<file path="src/rtl/img_proc_pkg.sv">
// img_proc_pkg: shared FSM state encoding and counter-width helpers for the frame scheduler
package img_proc_pkg;
  typedef enum logic [1:0] {IDLE = 2'd0, STREAM = 2'd1, DRAIN = 2'd2, DONE = 2'd3} state_t;
  localparam int STALL_W = 32;
  function automatic int cnt_w(input int max_val);
    return (max_val < 1) ? 1 : $clog2(max_val + 1);
  endfunction
endpackage

</file>
<file path="src/rtl/img_occ_counter.sv">
// img_occ_counter: up/down occupancy counter saturating at 0 and MAX; inc+dec together holds
module img_occ_counter #(
  parameter int MAX = 4,
  parameter int W = 3
) (
  input  logic         clk,
  input  logic         rst,
  input  logic         clr,
  input  logic         inc,
  input  logic         dec,
  output logic [W-1:0] cnt
);
  // occupancy register; simultaneous inc/dec cancels out
  always_ff @(posedge clk) begin
    if (rst || clr) cnt <= '0;
    else if (inc && !dec && cnt != W'(MAX)) cnt <= cnt + 1'b1;
    else if (dec && !inc && cnt != '0) cnt <= cnt - 1'b1;
  end
endmodule

</file>
<file path="src/rtl/img_frame_sched.sv">
// img_frame_sched: feeds one frame of pixels into a line-buffered 3x3 window core with flow control (optional stall counter: IMG_SCHED_STALL_CNT_EN)
module img_frame_sched
  import img_proc_pkg::*;
#(
  parameter int DATA_WIDTH = 8,
  parameter int IMG_WIDTH = 512,
  parameter int IMG_HEIGHT = 512,
  parameter int NUM_BUFS = 4
) (
  input  logic                  clk,
  input  logic                  rst,
  input  logic                  start,
  input  logic [DATA_WIDTH-1:0] s_pixel,
  input  logic                  s_valid,
  output logic                  s_ready,
  output logic [DATA_WIDTH-1:0] core_pixel,
  output logic                  core_pixel_valid,
  input  logic                  core_line_done,
  output logic                  busy,
  output logic                  frame_done,
  input  logic                  done_clr,
  output logic [STALL_W-1:0]    stall_cycles
);
  localparam int PW = cnt_w(IMG_WIDTH - 1);
  localparam int LW = cnt_w(IMG_HEIGHT);
  localparam int OW = cnt_w(NUM_BUFS);
  state_t state, nxt;
  logic [PW-1:0] pix_cnt;
  logic [LW-1:0] in_lines, out_lines;
  logic [OW-1:0] occ;
  logic go, xfer, line_end, last_line, cld;
  assign go = (state == IDLE) && start;
  // rst gates s_ready so no pixel can slip through in the aborting cycle
  assign s_ready = !rst && (state == STREAM) && (occ < OW'(NUM_BUFS));
  assign xfer = s_valid && s_ready;
  assign core_pixel = s_pixel;
  assign core_pixel_valid = xfer;
  assign line_end = xfer && (pix_cnt == PW'(IMG_WIDTH - 1));
  assign last_line = line_end && (in_lines == LW'(IMG_HEIGHT - 1));
  assign cld = core_line_done && (state == STREAM || state == DRAIN);
  assign busy = (state != IDLE);
  assign frame_done = (state == DONE);
  // state register
  always_ff @(posedge clk) begin
    if (rst) state <= IDLE;
    else state <= nxt;
  end
  // next-state logic; start and done_clr only matter in their own states
  always_comb begin
    nxt = state;
    case (state)
      IDLE:    nxt = start ? STREAM : IDLE;
      STREAM:  nxt = last_line ? DRAIN : STREAM;
      DRAIN:   nxt = (out_lines >= LW'(IMG_HEIGHT - 2)) ? DONE : DRAIN;
      DONE:    nxt = done_clr ? IDLE : DONE;
      default: nxt = IDLE;
    endcase
  end
  // pixel/line position and consumed-line count, cleared at frame start
  always_ff @(posedge clk) begin
    if (rst || go) begin
      pix_cnt <= '0;
      in_lines <= '0;
      out_lines <= '0;
    end else begin
      if (xfer) pix_cnt <= line_end ? '0 : pix_cnt + 1'b1;
      if (line_end) in_lines <= in_lines + 1'b1;
      if (cld && out_lines != LW'(IMG_HEIGHT)) out_lines <= out_lines + 1'b1;
    end
  end
  img_occ_counter #(.MAX(NUM_BUFS), .W(OW)) u_occ (
    .clk(clk),
    .rst(rst),
    .clr(go),
    .inc(line_end),
    .dec(cld),
    .cnt(occ)
  );
`ifdef IMG_SCHED_STALL_CNT_EN
  logic [STALL_W-1:0] stall_q;
  // saturating count of cycles where upstream offers a pixel we cannot take
  always_ff @(posedge clk) begin
    if (rst || go) stall_q <= '0;
    else if (s_valid && !s_ready && state != IDLE && stall_q != '1) stall_q <= stall_q + 1'b1;
  end
  assign stall_cycles = stall_q;
`else
  assign stall_cycles = '0;
`endif
endmodule
</file>
<file path="config.mk">
export PLATFORM = ihp-sg13g2
export DESIGN_NAME = img_frame_sched
export DESIGN_NICKNAME = d
export VERILOG_FILES = /design/src/rtl/img_proc_pkg.sv /design/src/rtl/img_occ_counter.sv /design/src/rtl/img_frame_sched.sv
export SDC_FILE = /design/constraint.sdc
export NUM_CORES = 1
export LEC_CHECK = 0
export BUFFER_PORTS_ARGS = -buffer_cell sg13g2_buf_2
export CELL_PAD_IN_SITES_DETAIL_PLACEMENT = 0
export CELL_PAD_IN_SITES_GLOBAL_PLACEMENT = 1
export CORE_MARGIN = 20
export CORE_UTILIZATION = 40
export DETAILED_ROUTE_END_ITERATION = 8
export PLACE_DENSITY = 0.76
export SLEW_MARGIN = 20
export SYNTH_ARGS = -nofsm -noshare
export SYNTH_HDL_FRONTEND = slang
export SYNTH_HIERARCHICAL = 1
export SYNTH_SLANG_ARGS = --single-unit
</file>
<file path="constraint.sdc">
create_clock -name clk -period 3.65 [get_ports clk]
set_input_delay 0.1825 -clock clk [delete_from_list [all_inputs] [get_ports clk]]
set_output_delay 0.1825 -clock clk [all_outputs]
set_load 0.02 [all_outputs]
</file>
==> results of run 1 <==
-- registers in the layout, summed over array words and instances (netlist names) --
name       count
in_lines      10
u_occ/cnt      3
pix_cnt        9
out_lines     10
state          2
-- per-layer routing --
layer   track usage  wire length (um)  vias up
Metal4            0                44        0
Metal3      0.06377              2194        7
Metal1            -                 -      885
Metal5            0                 0        -
Metal2       0.1224              3532      614
-- critical path, delay by kind of cell, from the launching register on --
family / cells / cell delay (ps)
AOI/OAI and AO/OA: 2 / 220
DFF: 1 / 240
and+or+nand+nor: 4 / 890
-- area by class of cell --
cell class,instances,area [um2],area share
tie cells,66,479.0,0.1123
inverters,13,70.76,0.01660
clock buffers,9,130.6,0.03064
clock inverters,6,32.66,0.007660
multi-input cells,163,1753,0.4111
repair buffers,16,132.5,0.03106
flip-flops and latches,34,1666,0.3906
-- cells by family (layout without fill, tap and decap cells) --
group | after synthesis | count (layout) | synth area share
muxes | 10 | 10 | 0.04608
xor gates and xnor gates | 17 | 17 | 0.06267
AOI/OAI and AO/OA | 23 | 23 | 0.05853
other | 3 | 66 | 0.005530
buffers and inverters | 64 | 44 | 0.1263
and+or+nand+nor | 113 | 113 | 0.2779
DFF | 34 | 34 | 0.4230
-- cell usage after synthesis, types with 7 or more instances --
| cell | instances | share of area |
|---|---|---|
| a21oi_1 | 9 | 0.021 |
| and2_1 | 10 | 0.023 |
| buf_1 | 44 | 0.081 |
| dfrbpq_1 | 34 | 0.42 |
| inv_1 | 13 | 0.018 |
| mux2_1 | 10 | 0.046 |
| nand2_1 | 10 | 0.018 |
| nand3b_1 | 7 | 0.023 |
| nand4_1 | 7 | 0.019 |
| nor2_1 | 34 | 0.063 |
| nor3_1 | 10 | 0.023 |
| nor4_1 | 8 | 0.022 |
| o21ai_1 | 9 | 0.021 |
| xnor2_1 | 13 | 0.048 |
-- how the worst max path moves through the flow --
| stage | startpoint | endpoint | slack (ps) | cells past startpoint |
|---|---|---|---|---|
| 3_3_place_gp | u_occ/cnt[2] | u_occ/cnt[1] | 2220 | 6 |
| 6_report | u_occ/cnt[2] | u_occ/cnt[1] | 2180 | 6 |
| 4_1_cts | u_occ/cnt[2] | u_occ/cnt[1] | 2170 | 6 |
| 5_1_grt | u_occ/cnt[2] | u_occ/cnt[1] | 2040 | 6 |
| 3_5_place_dp | u_occ/cnt[2] | u_occ/cnt[1] | 2190 | 6 |
| 2_1_floorplan | u_occ/cnt[2] | u_occ/cnt[1] | 2300 | 7 |
-- cell usage in the layout (no fill, tap or decap) --
| master | Yosys | routed |
|---|---|---|
| o21ai_1 | 9 | 9 |
| a21oi_2 | 1 | 1 |
| nand2b_1 | 5 | 5 |
| inv_1 | 13 | 19 |
| or4_1 | 1 | 1 |
| mux2_1 | 10 | 10 |
| nor4_2 | 4 | 4 |
| and2_1 | 10 | 10 |
| buf_1 | 44 | 7 |
| nand3b_1 | 7 | 7 |
| nor2_1 | 34 | 34 |
| nor4_1 | 8 | 8 |
| nand3_1 | 5 | 5 |
| xnor2_1 | 13 | 13 |
| nor2b_2 | 1 | 1 |
| nor3_1 | 10 | 10 |
| a221oi_1 | 1 | 1 |
| dfrbpq_1 | 34 | 34 |
| or4_2 | 1 | 1 |
| or3_2 | 1 | 1 |
| xor2_1 | 4 | 4 |
| nand4_1 | 7 | 7 |
| nor3_2 | 1 | 1 |
| tiehi | 2 | 34 |
| buf_2 | 4 | 9 |
| or3_1 | 3 | 3 |
| nand2_1 | 10 | 10 |
| a21o_1 | 3 | 3 |
| nand2b_2 | 1 | 1 |
| or2_1 | 4 | 4 |
| a21oi_1 | 9 | 9 |
| buf_4 | 0 | 9 |
| tielo | 1 | 32 |
-- power groups by stage --
stage          Clock, mW  Sequential, mW  Combinational, mW
4_1_cts            0.193           0.508             0.0477
5_1_grt            0.210           0.507             0.0565
3_3_place_gp           0           0.514             0.0473
2_1_floorplan          0           0.512             0.0526
3_5_place_dp           0           0.514             0.0475
6_report           0.185           0.508             0.0490
==> PnR_summary.wiki, run 1 <==
{| class="wikitable"
! Metric !! Value
|-
| Average cell area after synthesis || 14.91 um2
|-
| Source-to-sink clock delay at the later pin of the worst-skew pair || 220 ps
|-
| Number of standard-cell rows in the floorplan || 25
|-
| Arrival time of data at the critical path endpoint || 1570 ps
|-
| Number of max-fanout violations in the final report || 0
|-
| Reg2reg end || u_occ/cnt[1]
|-
| Post-route ant nets || 0
|-
| Non-Filler Cell Area, Final || 0.004264 mm2
|-
| Placed wire-length estimate after detailed placement || 4569 um
|-
| Peak per-stage delay on the critical path || 250 ps
|-
| Post-CTS clock slew at the launch and capture registers of the worst setup and hold paths || 40 ps
|-
| Initial DRC count || 56
|-
| Pre-CTS WS || 2192 ps
|-
| Number of filler instances in the final layout || 590
|-
| Cts bufs inserted || 9
|-
| R2R cell count || 6
|-
| Number of placed cells counting well taps || 292
|-
| CP Launch Type || register
|-
| TritonCTS clock tree || built
|-
| Final worst clock skew || 5.634 ps
|-
| Final hold vios || 0
|-
| Share of total power in the clock network || 0.249
|-
| Number of gates given a new drive strength after cts || 0
|-
| Diodes inserted || 0
|-
| Internal portion of total power || 0.6119 mW
|-
| Required time of the worst setup path || 3750 ps
|-
| Width of the chip || 139.2 um
|-
| Share of total power in combinational logic || 0.066
|-
| Number of buffers added to fix hold violations after cts || 0
|-
| Initial Utilization || 0.4214
|-
| Startpoint-to-endpoint class of the critical path || register to register
|-
| Upper clock frequency limit || 679.1 MHz
|-
| Terminating pin of the worst hold path || state[1]
|-
| Warning count from the yosys run || 4
|-
| Final worst slack || 2178 ps
|-
| Sequence of cells on the critical path || nand3b_1 -> or3_2 -> nor2_1 -> nand3b_1 -> a21o_1 -> a21oi_2
|-
| Via-to-Cell Ratio || 4.906
|-
| Switching component of the power || 0.1294 mW
|-
| Maximum fanout along the worst path || 8
|-
| Total power density per cell area || 173.9 mW/mm2
|-
| Cell with the biggest individual delay on the critical path || or3_2
|-
| CTS HTree Levels || 3
|-
| Run status || finished, final reports clean
|-
| Drc violations || 0
|-
| Max-cap violation count || 0
|-
| Antenna violations before repair || 0
|-
| Most common flop cell mapped by yosys || dfrbpq_1
|-
| Detailed-router iteration count before antenna repair || 4
|-
| Final setup vio count || 0
|-
| Placer congestion estimate || 0.4824
|-
| Number of cells on the worst hold path || 3
|-
| Wire length of the first global-routing pass || 9590 um
|-
| Final-stage net count || 317
|-
| Count of distinct cell types in the synthesized netlist || 33
|-
| Area of placed instances || 0.004101 mm2
|-
| Via count of the routed design || 1506
|-
| Critical Path End Type || register
|-
| Tot Pwr || 0.7416 mW
|-
| Maximum clock insertion buffer count || 2
|-
| # IOs || 58
|-
| Worst relative slew slack || 0.8584
|-
| Sw Ratio || 0.1745
|-
| Most numerous cell on the critical path || nand3b_1
|-
| Launch point of the worst reg-to-reg path || u_occ/cnt[2]
|-
| Area added between synthesis and finish || 8.295%
|-
| Leakage component of the power || 323.1 nW
|-
| Taps Inserted || 0
|-
| Minimum setup slack among reg-to-reg paths || 2180 ps
|-
| Number of global-route vias before repair || 1594
|-
| Count of placed standard cells in the final layout, fillers left out || 307
|-
| Share of final-layout standard cells stronger than drive strength 1 || 0.09121
|-
| Maximum number of pins on one net before global-route repair || 9
|-
| Seq/Total Area, Yosys || 0.4230
|-
| Path class of the lowest-slack min-delay path || primary input to register
|-
| Final Core Density || 0.4563
|-
| Cell area after synthesis || 0.003937 mm2
|-
| Start point of the worst min-delay path || done_clr
|-
| Count of buffers added by post-CTS timing repair for setup || 0
|-
| Number of sinks handled by clock tree synthesis || 34
|-
| Core Area || 0.009344 mm2
|-
| Share of power burned in registers || 0.685
|-
| Worst Tran Pin Value || 355.0 ps
|-
| Master cell of the clock root buffer || buf_4
|-
| Flip-flop and latch count after synthesis || 34
|-
| Max-slew violations || 0
|-
| Total global routing track utilization || 0.04467
|-
| IR drop worst, VDD || 1945 uV
|-
| Final wirelength || 5771 um
|-
| Synthesized instance count || 264
|-
| Setup repair after global routing missed its margin || false
|-
| Portion of the clock cycle consumed by the worst path in the final layout || 0.4034
|-
| Detail-routed net length per standard cell || 18.80 um
|-
| Crit path time final || 1472 ps
|-
| Worst Hold Slack || 195.6 ps
|-
| GRT Residual Overflow || 0
|-
| Die height || 139.2 um
|-
| Accumulated negative setup slack || 0 ps
|-
| Port bufs || 9
|-
| Floorplan die area || 0.01938 mm2
|}
(Power assumes the default switching activity.)
==> run 2: changes to the inputs <==
--- a/config.mk
+++ b/config.mk
@@ -5,13 +5,14 @@
 export SDC_FILE = /design/constraint.sdc
 export NUM_CORES = 1
 export LEC_CHECK = 0
+export ABC_AREA = 1
 export BUFFER_PORTS_ARGS = -buffer_cell sg13g2_buf_2
 export CELL_PAD_IN_SITES_DETAIL_PLACEMENT = 0
 export CELL_PAD_IN_SITES_GLOBAL_PLACEMENT = 1
 export CORE_MARGIN = 20
 export CORE_UTILIZATION = 40
 export DETAILED_ROUTE_END_ITERATION = 8
-export PLACE_DENSITY = 0.76
+export PLACE_DENSITY = 0.79
 export SLEW_MARGIN = 20
 export SYNTH_ARGS = -nofsm -noshare
 export SYNTH_HDL_FRONTEND = slang
==> constraint.sdc (replaced) <==
create_clock -name clk -period 1.5 [get_ports clk]
set_input_delay 0.075 -clock clk [delete_from_list [all_inputs] [get_ports clk]]
set_output_delay 0.075 -clock clk [all_outputs]
set_load 0.02 [all_outputs]
==> run 2 against run 1 <==
Net effect:
- final cell count up 7.5%
- sequential share of layout area increased by 1.2 points
- fmax grew 14%
- synthesized cell count grew 4.5%
- clock power increased by 150%
- critical path type unchanged
- critical endpoint unchanged
==> PnR_summary.wiki, run 2 <==
{| class="wikitable"
! Metric !! Value
|-
| GRT Residual Overflow || 0 (unchanged)
|-
| Number of standard-cell rows in the floorplan || 24 (-4.0%)
|-
| Critical Path Source || state[1]
|-
| Number of sinks handled by clock tree synthesis || 34 (unchanged)
|-
| Number of filler instances in the final layout || 542 (-8.1%)
|-
| Average cell area after synthesis || 13.30 um2 (-11%)
|-
| Placer congestion estimate || 0.4892 (+1.4%)
|-
| Drc violations || 0 (unchanged)
|-
| Leakage component of the power || 291.1 nW (-9.9%)
|-
| CTS HTree Levels || 3 (unchanged)
|-
| Path class of the lowest-slack min-delay path || primary input to register
|-
| Source-to-sink clock delay at the later pin of the worst-skew pair || 220 ps (about the same)
|-
| Taps Inserted || 0 (unchanged)
|-
| Post-route ant nets || 0 (unchanged)
|-
| Arrival time of data at the critical path endpoint || 1400 ps (-170 ps)
|-
| Final worst clock skew || 4.149 ps (-1.485 ps)
|-
| Count of distinct cell types in the synthesized netlist || 24 (-27%)
|-
| Final Core Density || 0.4770 (+0.02066)
|-
| Wire length of the first global-routing pass || 8762 um (-8.6%)
|-
| Max-slew violations || 0 (unchanged)
|-
| Critical Path End Type || register
|-
| Via count of the routed design || 1498 (-0.53%)
|-
| Worst relative slew slack || 0.9154 (+0.05695)
|-
| IR drop worst, VDD || 5426 uV (+180%)
|-
| Total power density per cell area || 455.3 mW/mm2 (+160%)
|-
| Final hold vios || 0 (unchanged)
|-
| Area of placed instances || 0.003970 mm2 (-3.2%)
|-
| Warning count from the yosys run || 4 (unchanged)
|-
| Number of placed cells counting well taps || 315 (+7.9%)
|-
| Cell type with the highest aggregate area in the netlist || dfrbpq_1
|-
| Worst Tran Pin Value || 212.2 ps (-142.8 ps)
|-
| Final worst slack || 204.6 ps (-1973 ps)
|-
| Most frequent cells in the layout || 42 x inv_1, 37 x nor2_1, 34 x dfrbpq_1, 34 x tiehi, 32 x tielo
|-
| Final wirelength || 5427 um (-6.0%)
|-
| Die height || 135.8 um (-2.5%)
|-
| Core Area || 0.008666 mm2 (-7.3%)
|-
| Top-area cell type share of the netlist area || 0.4538 (+0.03074)
|-
| Total global routing track utilization || 0.04345 (-0.001213)
|-
| GR Layer Usage Metal2 || 0.1098 (-0.01263)
|-
| Most frequent standard cell in the layout excluding fill and tap cells || inv_1
|-
| Master cell of the clock root buffer || buf_4
|-
| Initial DRC count || 38 (-32%)
|-
| Grt Metal3 use || 0.06874 (+0.004967)
|-
| Number of gates given a new drive strength after cts || 0 (unchanged)
|-
| End point of the critical path || u_occ/cnt[1]
|-
| Via-to-Cell Ratio || 4.539 (-7.5%)
|-
| Final setup vio count || 0 (unchanged)
|-
| Count of placed standard cells in the final layout, fillers left out || 330 (+7.5%)
|-
| Run status || finished, final reports clean
|-
| Maximum clock insertion buffer count || 2 (unchanged)
|-
| Detailed-router iteration count before antenna repair || 4 (unchanged)
|-
| Number of max-fanout violations in the final report || 0 (unchanged)
|-
| Count of buffers added by post-CTS timing repair for setup || 0 (unchanged)
|-
| Cts bufs inserted || 9 (unchanged)
|-
| Synthesized instance count || 276 (+4.5%)
|-
| Most common flop cell mapped by yosys || dfrbpq_1
|-
| Cells taking the most area after synthesis || dfrbpq_1 45%, buf_1 8.3%, nor2_1 7.3%
|-
| Post-CTS clock slew at the launch and capture registers of the worst setup and hold paths || 40 ps (about the same)
|-
| Portion of the clock cycle consumed by the worst path in the final layout || 0.8636 (+0.4602)
|-
| Required time of the worst setup path || 1600 ps (-2150 ps)
|-
| Upper clock frequency limit || 772.0 MHz (+14%)
|-
| Startpoint-to-endpoint class of the critical path || register to register
|-
| Number of global-route vias before repair || 1563 (-1.9%)
|-
| Max-cap violation count || 0 (unchanged)
|-
| Number of buffers added to fix hold violations after cts || 0 (unchanged)
|-
| Initial Utilization || 0.4236 (+0.002217)
|-
| Non-Filler Cell Area, Final || 0.004133 mm2 (-3.1%)
|-
| Metal4 Use GR || 0.0002595 (+0.0002595)
|-
| Placed wire-length estimate after detailed placement || 4349 um (-4.8%)
|-
| Antenna violations before repair || 0 (unchanged)
|-
| Floorplan die area || 0.01844 mm2 (-4.8%)
|-
| Registers with the highest flip-flop counts || in_lines: 10 flops, out_lines: 10 flops, pix_cnt: 9 flops
|-
| Maximum fanout along the worst path || 5 (-3)
|-
| Share of final-layout standard cells stronger than drive strength 1 || 0.1485 (+0.05728)
|-
| Minimum setup slack among reg-to-reg paths || 200 ps (-1970 ps)
|-
| CP Launch Type || register
|-
| Diodes inserted || 0 (unchanged)
|-
| Detail-routed net length per standard cell || 16.45 um (-13%)
|-
| Launch point of the worst reg-to-reg path || state[1]
|-
| Most common cell in the synthesized netlist || buf_1
|-
| Final-stage net count || 340 (+7.3%)
|-
| Width of the chip || 135.8 um (-2.5%)
|-
| Most used standard cells in the synthesized netlist || 42 x buf_1, 37 x nor2_1, 36 x inv_1
|-
| Area added between synthesis and finish || 12.60%
|-
| TritonCTS clock tree || built
|-
| Accumulated negative setup slack || 0 ps (unchanged)
|-
| Setup repair after global routing missed its margin || false
|-
| Pre-CTS WS || 208.9 ps (-1983 ps)
|-
| Flip-flop and latch count after synthesis || 34 (unchanged)
|-
| Reg2reg end || u_occ/cnt[1]
|-
| R2R cell count || 11 (+5)
|-
| Crit path time final || 1295 ps (-177.1 ps)
|-
| Most heavily used metal layer in global routing || Metal2
|-
| Maximum number of pins on one net before global-route repair || 9 (unchanged)
|-
| Seq/Total Area, Yosys || 0.4538 (+0.03074)
|-
| Port bufs || 9 (unchanged)
|-
| # IOs || 58 (unchanged)
|-
| Cell area after synthesis || 0.003671 mm2 (-6.8%)
|}
[run 2: cell types whose count changed after synthesis, moves of 10 or more]
| cell | change |
|---|---|
| nand2_1 | +21 |
| nor3_1 | +11 |
| inv_1 | +23 |
| mux2_1 | -10 |
[run 2: logic make-up (layout without fill, tap and decap cells)]
| family | after synthesis | after routing | synth area share |
|---|---|---|---|
| compound gates | 12 | 12 | 0.03014 |
| xor+xnor | 4 | 4 | 0.01582 |
| buf+inv | 81 | 72 | 0.1434 |
| flops | 34 | 34 | 0.4538 |
| other cells | 3 | 66 | 0.005932 |
| simple gates | 142 | 142 | 0.3510 |
[run 2: cell type report]
class	instances	area [um2]	share of cell area
inverter	39	221.4	0.05356
clock buffer	9	130.6	0.03161
tie	66	479.0	0.1159
clock inverter	6	32.66	0.007902
sequential	34	1666	0.4030
timing repair buffer	18	147.0	0.03556
multi-input combinational	158	1457	0.3525
[run 2: critical path: stages, from the launching register on]
cell      delay (ps)
dfrbpq_1         230
inv_4             30
nand2_2           60
nor3_2           110
nand3_1          160
nor3_2           150
inv_2             50
nor2_2           100
nand2_2           90
nand2_2           50
nand3_1           70
a21oi_1           70
[run 2: how the worst min path moves through the flow]
stage	endpoint	cells after the start	startpoint
after global routing	state[1]	4	rst
after detailed placement	core_pixel[0]	0	s_pixel[0]
final	state[1]	4	rst
after floorplan	state[1]	3	rst
after global placement	core_pixel[0]	0	s_pixel[0]
after CTS	state[1]	4	rst
[run 2: power breakdown]
| group | total (mW) | switching (mW) | internal, mW |
|---|---|---|---|
| Clock | 0.462 | 0.230 | 0.232 |
| Sequential | 1.25 | 0.0105 | 1.24 |
| Combinational | 0.166 | 0.125 | 0.0410 |
| Total | 1.88 | 0.366 | 1.52 |
[run 2: metrics by stage]
step                hold WS, ps  power (mW)
floorplan                 192.8       1.416
global placement          150.1       1.433
detailed placement        150.1       1.432
CTS                       54.16       1.904
global route              61.37       1.966
finish                    62.88       1.882
[run 2: routing by layer]
| layer | part of all wire | vias to the layer above | wire length [um] |
|---|---|---|---|
| Metal1 | - | 886 | - |
| Metal2 | 0.59 | 601 | 3191 |
| Metal3 | 0.40 | 11 | 2185 |
| Metal4 | 0.0092 | 0 | 50 |
| Metal5 | 0 | - | 0 |
==> run 3: changes to the inputs <==
--- a/config.mk
+++ b/config.mk
@@ -9,6 +9,7 @@
 export BUFFER_PORTS_ARGS = -buffer_cell sg13g2_buf_2
 export CELL_PAD_IN_SITES_DETAIL_PLACEMENT = 0
 export CELL_PAD_IN_SITES_GLOBAL_PLACEMENT = 1
+export CORE_ASPECT_RATIO = 2
 export CORE_MARGIN = 20
 export CORE_UTILIZATION = 40
 export DETAILED_ROUTE_END_ITERATION = 8
==> run 3 against run 2 <==
Net effect:
- total power decreased by 0.36%
- sequential share of layout area is 0.071 points higher
- final cell count decreased by 0.30%
- register-to-register slack worse by 20 ps
- global-route usage rose by 0.43 points
- sequential cell count stayed put
- highest routed layer unchanged
- non-clock buffer count shrank 1
- worst setup slack worse by 17 ps
==> PnR_summary.wiki, run 3 (synthesis gave the netlist of run 2 again) <==
{| class="wikitable"
! Metric !! Value
|-
| IR drop worst, VDD || 4013 uV (-26%)
|-
| Worst Hold Slack || 94.96 ps (+32.08 ps)
|-
| Total global routing track utilization || 0.04776 (+0.004303)
|-
| Placer congestion estimate || 0.5066 (+3.6%)
|-
| Width of the chip || 107.7 um (-21%)
|-
| Floorplan die area || 0.01890 mm2 (+2.5%)
|-
| Drc violations || 0 (unchanged)
|-
| Number of standard-cell rows in the floorplan || 35 (+46%)
|-
| Maximum fanout along the worst path || 5 (unchanged)
|-
| Placed wire-length estimate after detailed placement || 4950 um (+14%)
|-
| Leakage component of the power || 303.6 nW (+4.3%)
|-
| Antenna violations before repair || 0 (unchanged)
|-
| Number of global-route vias before repair || 1541 (-1.4%)
|-
| Post-route ant nets || 0 (unchanged)
|-
| Master cell of the clock root buffer || buf_4
|-
| Portion of the clock cycle consumed by the worst path in the final layout || 0.8751 (+0.01153)
|-
| Via-to-Cell Ratio || 4.687 (+3.3%)
|-
| Share of final-layout standard cells stronger than drive strength 1 || 0.1489 (+0.0004513)
|-
| Cts bufs inserted || 9 (unchanged)
|-
| Run status || finished, final reports clean
|-
| Most frequent standard cell in the layout excluding fill and tap cells || inv_1
|-
| Number of gates given a new drive strength after cts || 0 (unchanged)
|-
| Required time of the worst setup path || 1590 ps (about the same)
|-
| Wire length of the first global-routing pass || 9525 um (+8.7%)
|-
| Detail-routed net length per standard cell || 17.97 um (+9.3%)
|-
| Final hold vios || 0 (unchanged)
|-
| Worst Tran Pin Value || 234.2 ps (+22.03 ps)
|-
| Crit path time final || 1313 ps (+17.29 ps)
|-
| Setup repair after global routing missed its margin || false
|-
| Most frequent cells in the layout || 42 x inv_1, 37 x nor2_1, 34 x dfrbpq_1, 34 x tiehi, 32 x tielo
|-
| Port bufs || 9 (unchanged)
|-
| Critical Path Source || state[1]
|-
| Area of the multi-input gates || 0.001457 mm2 (unchanged)
|-
| FF/Latch Area || 0.001666 mm2 (unchanged)
|-
| Core Area || 0.008891 mm2 (+2.6%)
|-
| Max-slew violations || 0 (unchanged)
|-
| Source-to-sink clock delay at the later pin of the worst-skew pair || 220 ps (about the same)
|-
| GRT Residual Overflow || 0 (unchanged)
|-
| Launch point of the worst reg-to-reg path || state[1]
|-
| Accumulated negative setup slack || 0 ps (unchanged)
|-
| Start point of the worst min-delay path || rst
|-
| Switching component of the power || 0.3595 mW (-1.7%)
|-
| CTS HTree Levels || 3 (unchanged)
|-
| Internal portion of total power || 1.515 mW (about the same)
|-
| Final worst clock skew || 4.617 ps (+0.4676 ps)
|-
| Final setup vio count || 0 (unchanged)
|-
| Sw Ratio || 0.1918 (-0.002530)
|-
| Share of power burned in registers || 0.669 (+0.003)
|-
| Maximum number of pins on one net before global-route repair || 9 (unchanged)
|-
| Initial Utilization || 0.4129 (-0.01072)
|-
| Upper clock frequency limit || 761.8 MHz (-1.3%)
|-
| TritonCTS clock tree || built
|-
| Share of total power in combinational logic || 0.089 (about the same)
|-
| Tot Pwr || 1.875 mW (-0.36%)
|-
| Max-cap violation count || 0 (unchanged)
|-
| Maximum clock insertion buffer count || 2 (unchanged)
|-
| Number of buffers added to fix hold violations after cts || 0 (unchanged)
|-
| Registers with the highest flip-flop counts || in_lines: 10 flops, out_lines: 10 flops, pix_cnt: 9 flops
|-
| Peak per-stage delay on the critical path || 240 ps (about the same)
|-
| Initial DRC count || 69 (+82%)
|-
| Final wirelength || 5913 um (+9.0%)
|-
| Number of filler instances in the final layout || 565 (+4.2%)
|-
| Detailed-router iteration count before antenna repair || 4 (unchanged)
|-
| Post-CTS clock slew at the launch and capture registers of the worst setup and hold paths || 40 ps (about the same)
|-
| Count of buffers added by post-CTS timing repair for setup || 0 (unchanged)
|-
| Number of max-fanout violations in the final report || 0 (unchanged)
|-
| Number of sinks handled by clock tree synthesis || 34 (unchanged)
|-
| Cell with the biggest individual delay on the critical path || dfrbpq_1
|-
| Final-stage net count || 339 (-0.29%)
|-
| Startpoint-to-endpoint class of the critical path || register to register
|-
| Via count of the routed design || 1542 (+2.9%)
|-
| Area of placed instances || 0.003963 mm2 (-0.18%)
|-
| Arrival time of data at the critical path endpoint || 1400 ps (about the same)
|-
| Area added between synthesis and finish || 12.41%
|-
| Worst relative slew slack || 0.9066 (-0.008784)
|-
| Non-Filler Cell Area, Final || 0.004126 mm2 (-0.18%)
|-
| Sequence of cells on the critical path || nor2_1 -> nor3_2 -> nand3_1 -> nor3_1 -> nand2_1 -> inv_1 -> nor2_1 -> nor3_1
|-
| Total power density per cell area || 454.4 mW/mm2 (-0.18%)
|-
| Die height || 175.5 um (+29%)
|-
| Path class of the lowest-slack min-delay path || primary input to register
|-
| Diodes inserted || 0 (unchanged)
|-
| CP Launch Type || register
|-
| Critical Path End Type || register
|-
| # IOs || 58 (unchanged)
|-
| Share of total power in the clock network || 0.242 (-0.004)
|-
| Taps Inserted || 0 (unchanged)
|}
-- run 3: changes by cell type in the layout (fill, tap and decap cells not counted), sizes merged --
cell and change:
buf -1
-- run 3: path summary, 6_finish.rpt --
path | end | slack (ps) | cells after the start
worst max-delay path | out_lines[7] | 190 | 8
worst max register to register | out_lines[7] | 190 | 8
worst min register to register | in_lines[9] | 300 | 2
worst min-delay path | state[0] | 90 | 4
-- run 3: routing by layer --
layer	part of all wire	vias to the layer above	track usage	wire, um
Metal2	0.61	633	0.1370	3633
Metal4	0.025	0	0.0004983	149
Metal3	0.36	22	0.06096	2130
Metal1	-	887	-	-
Metal5	0	-	0	0
-- run 3: critical path, delay by kind of cell, from the launching register on --
family,cells,cell delay [ps]
DFF,1,240
and+or+nand+nor,7,880
buffers and inverters,1,60
-- run 3: area by class of cell --
class | instances | share of cell area
Tie cell | 66 | 0.1161
Timing Repair Buffer | 17 | 0.03386
Clock buffer | 9 | 0.03166
Clock inverter | 6 | 0.007916
Sequential cell | 34 | 0.4037
Inverter | 39 | 0.05365
Multi-Input combinational cell | 158 | 0.3531
-- run 3: stage by stage --
stage                       util  setup slack [ps]  cells
after CTS                 0.4641             171.0    329
after global routing      0.4641             6.302    329
after floorplan                -             107.3    339
after global placement    0.4457             193.2    314
after detailed placement  0.4457             179.1    314
final                     0.4641             187.3    329
-- run 3: power by group through the flow --
stage	Sequential (mW)	Clock [mW]	Combinational [mW]
final	1.25	0.454	0.167
after global routing	1.25	0.524	0.190
after CTS	1.25	0.473	0.165
after detailed placement	1.27	0	0.165
after global placement	1.27	0	0.167
after floorplan	1.27	0	0.149
